$ cat config.mk
export PLATFORM = asap7
export DESIGN_NAME = ksa
export DESIGN_NICKNAME = d
export VERILOG_FILES = /design/src/rtl/ksa_pkg.sv /design/src/rtl/ksa.sv
export SDC_FILE = /design/constraint.sdc
export NUM_CORES = 1
export LEC_CHECK = 0
export BUFFER_PORTS_ARGS = -buffer_cell BUFx2_ASAP7_75t_R
export CAP_MARGIN = 20
export CORE_MARGIN = 1
export CORE_UTILIZATION = 25
export CORNER = TC
export CTS_BUF_LIST = BUFx16f_ASAP7_75t_R
export DETAILED_ROUTE_END_ITERATION = 6
export GPL_TIMING_DRIVEN = 0
export SLEW_MARGIN = 20
export SYNTH_ARGS = -nofsm -noshare
export SYNTH_HDL_FRONTEND = slang
export SYNTH_SLANG_ARGS = --single-unit
$ cat constraint.sdc
# times in ps, capacitances in fF
create_clock -name clk -period 1110 [get_ports clk]
set_input_delay 111 -clock clk [delete_from_list [all_inputs] [get_ports clk]]
set_output_delay 111 -clock clk [all_outputs]
set_load 2 [all_outputs]
$ cat src/rtl/ksa_pkg.sv
// ksa_pkg -- shared types and constants for the RC4 key-scheduling engine.
//   state_e   : FSM state encoding used by ksa
//   KEY_BYTES : number of key bytes cycled through by the key counter
//   S_SIZE    : number of entries in the external S memory
//   key_byte  : selects one byte of the 24-bit key by counter value
package ksa_pkg;

   localparam int KEY_BYTES = 3;
   localparam int S_SIZE    = 256;

   typedef enum logic [2:0] {
      IDLE,
      RD_I,
      WT_I,
      RD_J,
      WT_J,
      WR_I,
      WR_J
   } state_e;

   // Byte 0 is the most significant byte of the key word.
   function automatic logic [7:0] key_byte(input logic [23:0] k, input logic [1:0] idx);
      logic [7:0] b;
      case (idx)
         2'd0:    b = k[23:16];
         2'd1:    b = k[15:8];
         default: b = k[7:0];
      endcase
      return b;
   endfunction

endpackage

$ cat src/rtl/ksa.sv
// ksa -- RC4 key-scheduling pass over an externally initialised 256-byte
// S memory. One swap iteration takes six cycles: read S[i], wait, read S[j],
// wait, write S[i]<=S[j], write S[j]<=S[i].
//   clk     : clock, rising edge
//   rst_n   : asynchronous active-low reset
//   en      : start request, honoured only while rdy=1
//   rdy     : idle and able to accept en
//   key     : 24-bit key, latched when a run is accepted
//   addr    : S-memory address
//   rddata  : S-memory read data, valid the cycle after addr (wren=0)
//   wrdata  : S-memory write data (0 outside write states)
//   wren    : S-memory write enable
module ksa
   import ksa_pkg::*;
(
   input  logic        clk,
   input  logic        rst_n,
   input  logic        en,
   output logic        rdy,
   input  logic [23:0] key,
   output logic [7:0]  addr,
   input  logic [7:0]  rddata,
   output logic [7:0]  wrdata,
   output logic        wren
);

   state_e      state_q, state_d;
   logic [7:0]  i_q, i_d;
   logic [7:0]  j_q, j_d;
   logic [1:0]  kidx_q, kidx_d;
   logic [7:0]  si_q, si_d;
   logic [7:0]  sj_q, sj_d;
   logic [23:0] key_q, key_d;

   always_ff @(posedge clk or negedge rst_n) begin
      if (!rst_n) begin
         state_q <= IDLE;
         i_q     <= '0;
         j_q     <= '0;
         kidx_q  <= '0;
         si_q    <= '0;
         sj_q    <= '0;
         key_q   <= '0;
      end else begin
         state_q <= state_d;
         i_q     <= i_d;
         j_q     <= j_d;
         kidx_q  <= kidx_d;
         si_q    <= si_d;
         sj_q    <= sj_d;
         key_q   <= key_d;
      end
   end

   // Next-state and datapath updates.
   always_comb begin
      state_d = state_q;
      i_d     = i_q;
      j_d     = j_q;
      kidx_d  = kidx_q;
      si_d    = si_q;
      sj_d    = sj_q;
      key_d   = key_q;
      case (state_q)
         IDLE: begin
            if (en) begin
               state_d = RD_I;
               i_d     = '0;
               j_d     = '0;
               kidx_d  = '0;
               key_d   = key;
            end
         end
         RD_I: state_d = WT_I;
         WT_I: begin
            // 8-bit sum wraps modulo 256 by construction.
            si_d    = rddata;
            j_d     = j_q + rddata + key_byte(key_q, kidx_q);
            state_d = RD_J;
         end
         RD_J: state_d = WT_J;
         WT_J: begin
            sj_d    = rddata;
            state_d = WR_I;
         end
         WR_I: state_d = WR_J;
         WR_J: begin
            if (i_q == 8'(S_SIZE - 1)) begin
               state_d = IDLE;
            end else begin
               i_d     = i_q + 8'd1;
               // Cycles 0,1,2 so i mod 3 needs no divider.
               kidx_d  = (kidx_q == 2'(KEY_BYTES - 1)) ? 2'd0 : kidx_q + 2'd1;
               state_d = RD_I;
            end
         end
         default: state_d = IDLE;
      endcase
   end

   // Moore outputs: decoded from registered state only. When i=j the two
   // writes hit the same address with si=sj, so no special case is needed.
   always_comb begin
      rdy    = 1'b0;
      wren   = 1'b0;
      addr   = '0;
      wrdata = '0;
      case (state_q)
         IDLE: rdy = 1'b1;
         RD_I, WT_I: addr = i_q;
         RD_J, WT_J: addr = j_q;
         WR_I: begin
            addr   = i_q;
            wrdata = sj_q;
            wren   = 1'b1;
         end
         WR_J: begin
            addr   = j_q;
            wrdata = si_q;
            wren   = 1'b1;
         end
         default: ;
      endcase
   end

endmodule

== After elaboration in Yosys (flattened, before gate mapping) ==
Index checks and enable logic that the tools add are counted.
W data, S select, Z words.

* Input port bits: 35
* Logic and storage cells: 49
* Register bits: 61
* Output and inout port bits: 18

* Equality and inequality tests: 11
* Multiplexer cells: 17
* $add $sub $neg: 4
* Reduce and logical (&&, ||, !) cells: 10

{| class="wikitable"
|+ Operator list
! operator !! count
|-
| $pmux W8 S2 || 5
|-
| $mux W8 || 3
|-
| $pmux W3 S7 || 1
|-
| $add A8 B8 Y8 || 2
|-
| $eq A3 B3 Y1 const B || 3
|-
| $add A8 B1 Y8 const B || 1
|-
| $eq A8 B8 Y1 const B || 1
|-
| $eq A3 B2 Y1 const B || 2
|-
| $mux W2 || 3
|-
| $reduce_or A3 Y1 || 2
|-
| $ne A2 B2 Y1 const B || 2
|-
| $pmux W2 S2 || 1
|-
| $reduce_and A2 Y1 || 2
|-
| $reduce_bool A2 Y1 || 2
|-
| $eq A3 B1 Y1 const B || 1
|-
| $logic_not A3 Y1 || 1
|-
| $mux W1 || 3
|-
| $mux W3 || 1
|-
| $reduce_and A3 Y1 || 1
|-
| $add A2 B1 Y2 const B || 1
|-
| $eq A2 B1 Y1 const B || 1
|-
| $eq A2 B2 Y1 const B || 1
|-
| $logic_not A2 Y1 || 1
|-
| $reduce_or A2 Y1 || 1
|}

== Depth between registers and ports, before layout ==
Gate-level depths: netlist (run 1).

* Depth after elaboration: 5
* Depth in mapped cells: 14
* Mapped depth without buffers: 13

== Worst setup path before layout (run 1) ==
OpenSTA, ideal clock, no wires.

* Path kind: register to register
* Start: register kidx_q[0]
* End: register j_q[7]
* Stages on the path, launching flop included: 15
* Data required time: 1,082.1 ps
* Library setup time: 27.9 ps
* Arrival time: 469.4 ps
* Clock period less this slack: 497.3 ps
* Path slack: 612.7 ps
* Path buffers: 2
* Path through: DFFASRHQNx1 -> BUFx2 -> BUFx2 -> OA21x2 -> AO21x1 -> FAx1 -> INVx1 -> AND2x2 -> FAx1 -> MAJx2 -> MAJx2 -> MAJx2 -> MAJx2 -> XNOR2x2 -> OAI21x1

* Cells in the longest elaborated chain, start to end: 5
* Elaborated cells on any way between the ends: 6
* Classes of those cells: add/sub (1); eq/ne (1); mux (3); reduce/logical (1)

{| class="wikitable"
|+ RTL lines
! item !! line !! text
|-
| from (decl) || ksa.sv:30 || <nowiki>logic [1:0] kidx_q, kidx_d;</nowiki>
|-
| from (signal assigned) || ksa.sv:48 || <nowiki>kidx_q <= kidx_d;</nowiki>
|-
| $eq A2 B1 Y1 / $logic_not A2 Y1 (equally long branches) || ksa_pkg.sv:24 || <nowiki>case (idx)</nowiki>
|-
| $pmux W8 S2 (*) || ksa_pkg.sv:24 ||
|-
| $mux W8 (*) || ksa.sv:64 || <nowiki>case (state_q)</nowiki>
|-
| $add A8 B8 Y8 (*) || ksa.sv:78 || <nowiki>j_d = j_q + rddata + key_byte(key_q, kidx_q);</nowiki>
|-
| $pmux W8 S2 (*) || ksa.sv:64 ||
|-
| to (signal assigned) || ksa.sv:47 || <nowiki>j_q <= j_d;</nowiki>
|-
| to (decl) || ksa.sv:29 || <nowiki>logic [7:0] j_q, j_d;</nowiki>
|}

Every way passes the cells marked *; elsewhere a longest branch is shown, timed or not. The select of a mux whose other input is x is not followed.
A chain may end at the register's enable or synchronous reset.

== Worst setup path after layout (run 1) ==
Ends and elaborated chain as after synthesis.

==> key figures, run 1 <==
Finish
  • Nets: between 500 and 600
  • Ratio of cells with drive above 1 in the final layout: 29.39%
  • P&R area growth vs syn: 26.64%
  • Ant diodes: 0
  • Final Cell Area: 64.33 µm²
  • Filler cells: 940
  • Final cell count without fillers: between 500 and 600

Clock tree
  • Sink Count: 61
  • CTS root buffer: BUFx16f
  • Cts bufs inserted: 9
  • Clock-pin slew on the worst setup and hold paths: roughly 11 ps
  • Post-CTS sizing: 0
  • Clock latency on the worst-skew pair: ~48 ps
  • CTS Hold Bufs: 0
  • Max Buffers Root-to-Sink: 2
  • H-tree Lvls: 3
  • Number of setup buffers added after CTS: 0
  • CTS tree: built

Setup path
  • Worst Path Required: between 1000 and 1500 ps
  • Critical path startpoint category: register
  • Crit Path Class: register to register
  • Critical Path AT: around 560 ps
  • Worst-path maximum fanout: 10
  • Critical Path End Type: register

Power and ir drop
  • Reg power frac: between 20% and 30%
  • Cell Pwr Density: 7765 nW/µm²
  • Pwr Total: approximately 0.5 mW
  • Sw Ratio: between 30% and 40%
  • Comb pwr share: between 50% and 60%
  • Sw power: 0.1972 mW
  • Max IR drop VDD: roughly 2.4 mV
  • Leak Pwr: 43.14 nW
  • Clock network fraction of total power: a little under a fifth
  • Int Pwr: between 0.3 and 0.4 mW

STA
  • Final Max Tran Viols: 0
  • Final period utilization: between 40% and 50%
  • TNS Setup: 0 ps
  • Worst-Margin Slew: approximately 120 ps
  • Hold slack: 71.10 ps
  • Setup violators final: 0
  • Final min period: approximately 530 ps
  • RSZ-0062 raised after global routing: false
  • Slew headroom: between 60% and 70%
  • Worst Clk Skew: between 4 and 5 ps
  • Peak Freq: 1.881 GHz
  • Endpoints failing hold: 0

Worst hold path
  • Worst min path class: register to register

Synth
  • Post-synthesis sequential area ratio: a little under half
  • Synthesized area: 50.80 µm²
  • Top-area cell type share of the netlist area: a little under half
  • Gate Count Post-Synth: around 340
  • Count of cell types in the netlist: 29
  • Synth warn: 1
  • Largest area contributor in the netlist: DFFASRHQNx1
  • Flops & latches, synth: approximately 60
  • Synth area leaders: DFFASRHQNx1 (46%), AO21x1 (9.0%), NOR2x1 (7.1%)
  • Synth Area per Inst: 0.1481 µm²

Placed design
  • HPWL Detailed: roughly 860 µm
  • Placed cell area: just over 60 µm²
  • GPL Wtd Cong: approximately 0.52
  • Placed cell count: between 500 and 600
  • I/O Buffers: between 50 and 60

Route
  • Routed Antenna Nets: 0
  • Avg Vias per Cell: between 6 and 7
  • Final wirelength: roughly 1.1 mm
  • Routed len/inst: 1.910 µm
  • First DRT Iteration DRCs: 60
  • Routed vias: between 3,000 and 4,000
  • Pre-antenna DRT Iters: 3
  • DRC violations left: 0

Floorplanning
  • Standard-cell row count: 52
  • DIE AREA: 264.2 µm²
  • Chip Height: 16.25 µm
  • Core Region: ~200 µm²
  • Die width: 16.25 µm
  • Initial Util: about a quarter
  • I/O Pins: 53

Flow run
  • Max_cap viols: 0

Global route
  • Vias in the first global route: between 3,000 and 4,000
  • Maximum number of pins on one net before global-route repair: 25
  • Total GRT Usage: between 5 and 6%
  • Gr ovfl total: 0
  • Global-route wire length before repair: 1.742 mm

Status
  • Status: completed
[routing by layer]
layer | routed length [µm] | part of all wire [%] | global-route usage (%)
M7 | 0 | 0 | 0
M3 | 510 | 46 | 9.536
M6 | 0 | 0 | 0
M2 | 440 | 40 | 12.54
M5 | 39 | 3.5 | 1.808
M4 | 111 | 10 | 2.068
[cell usage after synthesis]
cell type	count
DFFASRHQNx1	61
AO21x1	52
NOR2x1	41
INVx1	30
BUFx2	21
OAI22x1	19
NAND2x1	16
OR3x1	16
AND3x1	15
OA21x2	14
XNOR2x2	12
OAI21x1	10
FAx1	8
AND2x2	5
MAJx2	5
XOR2x2	3
AND2x4	2
AO31x2	2
AND3x2	1
AO222x2	1
BUFx3	1
NAND3x1	1
NOR3x1	1
OA211x2	1
OR2x2	1
OR4x1	1
OR5x1	1
TIEHIx1	1
XNOR2x1	1
[power by group through the flow]
stage / Clock, mW / Sequential, mW / Combinational (mW)
6_report: 0.0922 / 0.127 / 0.281
5_1_grt: 0.0958 / 0.129 / 0.295
4_1_cts: 0.0932 / 0.127 / 0.282
3_5_place_dp: 0 / 0.128 / 0.281
3_3_place_gp: 0 / 0.128 / 0.277
2_1_floorplan: 0 / 0.125 / 0.247
[cells in the final DEF (no fill, tap or decap)]
master	netlist	routed
BUFx12f	0	1
INVx2	0	1
INVx3	0	1
NOR2x1	41	41
NOR3x1	1	1
OR5x1	1	1
FAx1	8	8
AO222x2	1	1
AO31x2	2	2
OAI21x1	10	10
AND3x2	1	1
NAND2x1	16	16
DFFASRHQNx1	61	61
BUFx16f	0	10
TIEHIx1	1	61
OAI22x1	19	19
NAND3x1	1	1
MAJx2	5	5
BUFx3	1	1
XNOR2x1	1	1
INVx1	30	30
BUFx2	21	73
XNOR2x2	12	12
OA21x2	14	14
XOR2x2	3	3
OR2x2	1	1
AO21x1	52	52
OR4x1	1	1
AND2x2	5	5
INVx4	0	2
OR3x1	16	16
OA211x2	1	1
AND2x4	2	2
AND3x1	15	15
INVx5	0	3
[flip-flops by register name (all words and copies together) (netlist names)]
signal / cells
key_q: 24
i_q: 8
j_q: 8
si_q: 8
sj_q: 8
state_q: 3
kidx_q: 2
[metrics by stage]
step / worst slack (ps) / utilization [%]
after global routing: 563.0 / 32.26
after CTS: 579.7 / 32.26
after floorplan: 612.7 / -
after detailed placement: 578.1 / 30.51
after global placement: 588.0 / 30.21
final: 578.5 / 32.26
[worst max-delay path, cell delays in order (launching register included)]
cell and delay, ps:
DFFASRHQNx1 53, BUFx2 39, BUFx2 43, OA21x2 31
AO21x1 24, FAx1 62, INVx1 30, AND2x2 26
FAx1 27, MAJx2 39, MAJx2 32, MAJx2 31
MAJx2 28, XNOR2x2 27, OAI21x1 12
[area by class of cell]
class | count | area, µm² | area share, %
buffer | 22 | 1.618 | 2.516
clock buffer | 9 | 2.887 | 4.488
clock inverter | 7 | 0.6124 | 0.9519
inverter | 30 | 1.312 | 2.040
multi-input combinational | 229 | 24.70 | 38.40
sequential | 61 | 23.12 | 35.95
tap | 104 | 3.033 | 4.714
tie | 61 | 2.668 | 4.148
timing repair buffer | 54 | 4.374 | 6.800
[kinds of logic (layout without fill, tap and decap cells)]
logic type,count (synthesis),count (layout),synth area share (%)
simple gates,101,101,18.03
other cells,1,61,0.08611
flops,61,61,45.52
fa+ha+maj,13,13,4.506
compound gates,99,99,21.01
buf+inv,52,122,5.769
xor+xnor,16,16,5.080
[path summary, 6_finish.rpt]
check / from / to / slack, ps / depth (start not counted)
worst max-delay path: kidx_q[0] / j_q[7] / 578 / 14
worst min-delay path: key_q[14] / key_q[14] / 71 / 2
worst max register to register: kidx_q[0] / j_q[7] / 578 / 14
worst min register to register: key_q[14] / key_q[14] / 71 / 2
max in group asynchronous: rst_n / key_q[2] / 933 / 3
min in group asynchronous: rst_n / state_q[2] / 73 / 1
Power figures use the tool's default switching activity.
==> run 2, diff against run 1 <==
ABC_AREA = 1   (was unset)
clock period = 530 ps   (was 1110 ps; I/O delays follow)
==> key figures, run 2 <==
Status
  • Status: completed

Setup path
  • Worst Setup SP: kidx_q[1]
  • Critical Path AT: 511 ps (-45 ps)
  • Worst Path Required: 557 ps (-578 ps)
  • Worst-path maximum fanout: 10 (unchanged)
  • Critical R2R Launch: kidx_q[1]
  • Crit Path Class: register to register
  • Critical Path End Type: register
  • Critical path startpoint category: register

Synth
  • Synth Area per Inst: 0.1401 µm² (-5.4%)
  • Fraction of registers with async set/reset: 100.0% (unchanged)
  • Synth warn: 1 (unchanged)
  • Post-synthesis sequential area ratio: 44.49% (-1.0 points)
  • Commonest cells post-synth: INVx1 (67), DFFASRHQNx1 (61), AO21x1 (48)
  • XOR/XNOR share of the synthesized area: 3.703% (-1.4 points)
  • Largest family of logic cells by synthesized area: compound AO/OA/AOI/OAI gates
  • Simple-gate share of the synthesized area: 17.84% (-0.19 points)
  • Compound-Gate Fraction of Synth Area: 21.32% (+0.31 points)
  • Adder-Cell Fraction of Synth Area: 3.394% (-1.1 points)
  • Synthesized area: 51.98 µm² (+2.3%)
  • Flops & latches, synth: 61 (unchanged)
  • Gate Count Post-Synth: 371 (+8.2%)
  • Count of cell types in the netlist: 34 (+17%)
  • Top-area cell type share of the netlist area: 44.49% (-1.0 points)
  • Synth area leaders: DFFASRHQNx1 (44%), AO21x1 (8.1%), NOR2x1 (6.7%)
  • Most frequent cell after synthesis: INVx1
  • Largest area contributor in the netlist: DFFASRHQNx1
  • Top FF cell, synth: DFFASRHQNx1

Floorplanning
  • DIE AREA: 269.6 µm² (+2.0%)
  • Core Region: 205.5 µm² (+3.1%)
  • I/O Pins: 53 (unchanged)
  • Die width: 16.42 µm (+1.0%)
  • Standard-cell row count: 53 (+1.9%)
  • Chip Height: 16.42 µm (+1.0%)
  • Initial Util: 25.29% (-0.19 points)

Finish
  • Ratio of cells with drive above 1 in the final layout: 24.15% (-5.2 points)
  • Nets: 539 (+5.5%)
  • P&R area growth vs syn: 26.14%
  • Final Util: 31.90% (-0.36 points)
  • Max reg flops: 24 (unchanged)
  • Commonest non-fill, non-tap cell in the layout: INVx1
  • Ant diodes: 0 (unchanged)
  • Most flop-heavy register: key_q
  • Final Cell Area: 65.57 µm² (+1.9%)
  • Final cell count without fillers: 607 (+5.2%)
  • Commonest non-fill, non-tap cells in the layout: INVx1 (67), BUFx2 (61), DFFASRHQNx1 (61), TIEHIx1 (61), AO21x1 (48)
  • Filler cells: 950 (+1.1%)

Worst hold path
  • Worst min path class: input port to asynchronous set/reset pin

Clock tree
  • H-tree Lvls: 3 (unchanged)
  • Post-CTS sizing: 0 (unchanged)
  • Sink Count: 61 (unchanged)
  • CTS tree: built
  • Number of setup buffers added after CTS: 0 (unchanged)
  • CTS Hold Bufs: 0 (unchanged)
  • Clock-pin slew on the worst setup and hold paths: 11 ps (about the same)
  • Max Buffers Root-to-Sink: 2 (unchanged)
  • Clock latency on the worst-skew pair: 49 ps (about the same)
  • Cts bufs inserted: 9 (unchanged)
  • CTS root buffer: BUFx16f

STA
  • Final Max Tran Viols: 0 (unchanged)
  • Slew headroom: 67.81% (+4.6 points)
  • Worst-Margin Slew: 103.0 ps (-14.63 ps)
  • Setup violators final: 0 (unchanged)
  • Endpoints failing hold: 0 (unchanged)
  • Worst Clk Skew: 3.962 ps (-0.2413 ps)
  • RSZ-0062 raised after global routing: false
  • Final period utilization: 91.32% (+43 points)
  • TNS Setup: 0 ps (unchanged)
  • Peak Freq: 2.066 GHz (+9.8%)
  • Final min period: 484.0 ps (-47.56 ps)

Route
  • First DRT Iteration DRCs: 108 (+80%)
  • Routed Antenna Nets: 0 (unchanged)
  • Routed len/inst: 1.895 µm (-0.80%)
  • Pre-antenna DRT Iters: 4 (+1)
  • DRC violations left: 0 (unchanged)
  • Routed vias: 3,689 (+4.8%)
  • Avg Vias per Cell: 6.077 (-0.35%)
  • Final wirelength: 1.150 mm (+4.4%)

Global route
  • Gr ovfl total: 0 (unchanged)
  • Maximum number of pins on one net before global-route repair: 24 (-4.0%)
  • Total GRT Usage: 5.447% (+0.17 points)
  • Global-route wire length before repair: 1.798 mm (+3.2%)
  • Vias in the first global route: 3,547 (+8.1%)

Flow run
  • Max_cap viols: 0 (unchanged)

Placed design
  • GPL Wtd Cong: 0.5490 (+5.4%)
  • Placed cell count: 591 (+5.3%)
  • HPWL Detailed: 888.5 µm (+3.8%)
  • I/O Buffers: 52 (unchanged)
  • Placed cell area: 62.07 µm² (+2.0%)

Power and ir drop
  • Pwr Total: 0.9863 mW (+97%)
  • Cell Pwr Density: 15,040 nW/µm² (+94%)
  • Max IR drop VDD: 3.520 mV (+45%)
  • Leak Pwr: 44.04 nW (+2.1%)
run 2: cell count changes after synthesis, moves of 6 or more:
cell / change
BUFx2: -12
AO22x1: +11
OR3x1: -12
XOR2x2: +9
XNOR2x2: -12
AO32x1: +9
OAI22x1: -17
OAI21x1: +8
AO221x1: +6
OA21x2: -9
INVx1: +37
run 2: metrics by stage:
step,hold WS [ps],setup WS [ps]
after global routing,20.41,22.40
after detailed placement,57.97,45.46
after floorplan,31.84,91.65
after CTS,19.72,46.08
after global placement,56.54,54.06
final,18.90,46.01
run 2: power by group:
group | internal, mW | total, mW | switching, mW | leakage (nW)
sequential | 0.220 | 0.259 | 0.0391 | 10.1
combinational | 0.245 | 0.533 | 0.287 | 28.6
clock | 0.123 | 0.194 | 0.0716 | 5.32
total | 0.588 | 0.986 | 0.398 | 44.0
run 2: final cells by class:
class,instances,area (µm²),share of cell area [%]
flip-flops and latches,61,23.12,35.27
tie cells,61,2.668,4.069
clock inverters,7,0.6124,0.9340
plain buffers,16,1.589,2.424
well taps,106,3.091,4.714
clock buffers,9,2.887,4.403
multi-input cells,222,24.04,36.67
repair buffers,54,4.374,6.671
inverters,71,3.178,4.848
run 2: critical path, stage by stage (launching register included):
cell	delay, ps
DFFASRHQNx1	67
BUFx2	44
INVx1	26
NOR2x1	31
AO221x1	47
FAx1	68
INVx1	31
FAx1	36
MAJx2	40
OAI21x1	18
AOI21x1	16
AND2x2	24
OAI21x1	12
run 2: cell families after synthesis:
family,Yosys count
adder cells (fa/ha/maj),9
XOR/XNOR,12
other,1
buffers and inverters,87
flip-flops,61
AND/OR/NAND/NOR,97
AO/OA/AOI/OAI,104
run 2: layer usage:
metal	GRT usage (%)	routed length, µm	up-vias	share of wire [%]
M7	0	0	-	0
M2	11.90	439	2083	38
M3	10.35	564	190	49
M1	-	-	1379	-
M5	1.777	36	0	3.1
M4	2.820	109	37	9.5
M6	0	0	0	0
run 2: path summary, 6_finish.rpt:
kind                       cells past startpoint  slack, ps         to
min reg2reg                                    1         57     i_q[3]
max reg2reg                                   12         46     j_q[7]
min                                            1         19    si_q[1]
max in group asynchronous                      3        397  key_q[11]
max                                           12         46     j_q[7]
min in group clk                               2         25   key_q[3]
==> run 3, diff against run 2 <==
BUFFER_PORTS_ARGS = unset   (was -buffer_cell BUFx2_ASAP7_75t_R)
DONT_BUFFER_PORTS = 1   (was unset)
==> key figures, run 3 (same netlist as run 2, synthesis figures left out) <==
STA
  • Final min period: 487.6 ps (+3.557 ps)
  • Peak Freq: 2.051 GHz (-0.73%)
  • Worst Clk Skew: 4.559 ps (+0.5967 ps)
  • Slew headroom: 57.82% (-10 points)
  • Final Max Tran Viols: 0 (unchanged)
  • Worst-Margin Slew: 135.0 ps (+31.99 ps)
  • Endpoints failing hold: 0 (unchanged)
  • RSZ-0062 raised after global routing: false
  • Final period utilization: 91.99% (+0.67 points)
  • PnR worst setup slack: 42.45 ps (-3.557 ps)
  • Setup violators final: 0 (unchanged)
  • TNS Setup: 0 ps (unchanged)

Clock tree
  • Cts bufs inserted: 9 (unchanged)
  • Clock-pin slew on the worst setup and hold paths: 11 ps (about the same)
  • Max Buffers Root-to-Sink: 2 (unchanged)
  • H-tree Lvls: 3 (unchanged)
  • Number of setup buffers added after CTS: 0 (unchanged)
  • Sink Count: 61 (unchanged)
  • CTS root buffer: BUFx16f
  • CTS tree: built
  • Clock latency on the worst-skew pair: 49 ps (about the same)

Global route
  • M4 Use GR: 2.820% (unchanged)
  • Global-route wire length before repair: 1.704 mm (-5.2%)
  • Maximum number of pins on one net before global-route repair: 62 (+160%)
  • Vias in the first global route: 3,178 (-10%)
  • Total GRT Usage: 5.221% (-0.23 points)
  • Busiest grt layer: M2
  • Gr ovfl total: 0 (unchanged)
  • GR Util M2: 11.50% (-0.40 points)
  • M3 Usage GRT: 9.426% (-0.93 points)

Finish
  • Most flop-heavy register: key_q
  • Ant diodes: 0 (unchanged)
  • Filler cells: 933 (-1.8%)
  • Commonest non-fill, non-tap cells in the layout: INVx1 (67), DFFASRHQNx1 (61), TIEHIx1 (61)
  • Max reg flops: 24 (unchanged)
  • P&R area growth vs syn: 18.09%
  • Ratio of cells with drive above 1 in the final layout: 15.18% (-9.0 points)
  • Final Util: 29.86% (-2.0 points)
  • Nets: 486 (-9.8%)
  • Commonest non-fill, non-tap cell in the layout: INVx1
  • Final Cell Area: 61.38 µm² (-6.4%)

Floorplanning
  • DIE AREA: 269.6 µm² (unchanged)
  • I/O Pins: 53 (unchanged)
  • Standard-cell row count: 53 (unchanged)
  • Initial Util: 25.29% (unchanged)
  • Core Region: 205.5 µm² (unchanged)
  • Chip Height: 16.42 µm (unchanged)
  • Die width: 16.42 µm (unchanged)

Route
  • Avg Vias per Cell: 6.273 (+3.2%)
  • DRC violations left: 0 (unchanged)
  • Routed len/inst: 2.014 µm (+6.3%)
  • M2 WL: 422 µm (-3.9%)
  • Routed vias: 3,475 (-5.8%)
  • Routed Antenna Nets: 0 (unchanged)
  • Final wirelength: 1.116 mm (-3.0%)
  • Wire length on M3: 518 µm (-8.2%)
  • First DRT Iteration DRCs: 67 (-38%)
  • DR WL M4: 122 µm (+12%)
  • Pre-antenna DRT Iters: 4 (unchanged)

Placed design
  • I/O Buffers: 0 (-100%)
  • Placed cell area: 57.69 µm² (-7.0%)
  • Pre-CTS setup slack: 42.77 ps (-2.695 ps)
  • HPWL Detailed: 852.4 µm (-4.1%)
  • GPL Wtd Cong: 0.5473 (-0.31%)

Setup path
  • Critical Path AT: 516 ps (+5 ps)
  • Crit Path Class: register to register
  • Critical R2R Launch: kidx_q[1]
  • Worst Setup SP: kidx_q[1]
  • Worst-path maximum fanout: 10 (unchanged)
  • R2R setup slack: 42 ps (-4 ps)
  • Critical path startpoint category: register
  • Worst Path Required: 558 ps (about the same)
  • Critical Path End Type: register

Power and ir drop
  • Leak Pwr: 39.16 nW (-11%)
  • Cell Pwr Density: 15,640 nW/µm² (+4.0%)
  • Max IR drop VDD: 3.296 mV (-6.4%)

Flow run
  • Max_cap viols: 0 (unchanged)

Status
  • Status: completed

Worst hold path
  • Worst min path class: input port to register
  • Hold Crit Start: key[3]
run 3: changes by cell type in the layout (fill, tap and decap cells not counted), sizes merged:
cell  delta
BUF     -53
run 3: through the flow:
step	hold WS, ps	cells	power, mW
2_1_floorplan	31.84	431	0.7108
3_3_place_gp	34.66	537	0.7585
3_5_place_dp	34.69	537	0.7665
4_1_cts	7.851	554	0.9669
5_1_grt	5.833	554	1.000
6_report	8.618	554	0.9600
run 3: worst paths after layout:
| path | depth (start not counted) | end |
|---|---|---|
| max in group asynchronous | 1 | key_q[16] |
| max | 12 | j_q[7] |
| min | 1 | key_q[3] |
| max reg2reg | 12 | j_q[7] |
| min in group asynchronous | 1 | sj_q[1] |
| min reg2reg | 1 | i_q[3] |
run 3: critical path, stage by stage, from the launching register on:
cell and delay (ps):
DFFASRHQNx1 68, BUFx2 45, INVx1 26, NOR2x1 30, AO221x1 47, FAx1 71
INVx1 33, FAx1 36, MAJx2 40, OAI21x1 17, AOI21x1 15, AND2x2 24
OAI21x1 12
run 3: area by class of cell:
class | instances | area, µm² | share of cell area (%)
repair buffers | 1 | 0.1750 | 0.2850
inverters | 71 | 3.178 | 5.178
clock inverters | 7 | 0.6269 | 1.021
flip-flops and latches | 61 | 23.12 | 37.67
clock buffers | 9 | 2.887 | 4.703
well taps | 106 | 3.091 | 5.036
plain buffers | 16 | 1.589 | 2.589
multi-input cells | 222 | 24.04 | 39.17
tie cells | 61 | 2.668 | 4.347
run 3: routing by layer:
layer / vias up / share of wire, %
M1: 1273 / -
M2: 1991 / 38
M3: 176 / 46
M4: 35 / 11
M5: 0 / 4.7
M6: 0 / 0
M7: - / 0
run 3: report_power, final:
group / switching, mW / internal, mW
clock: 0.0715 / 0.123
combinational: 0.279 / 0.227
sequential: 0.0395 / 0.220
run 3: timing repair:
action,CTS,global route
endpoints found under the setup margin,0,0
hold buffers,1,0
endpoints found under the hold margin,61,0
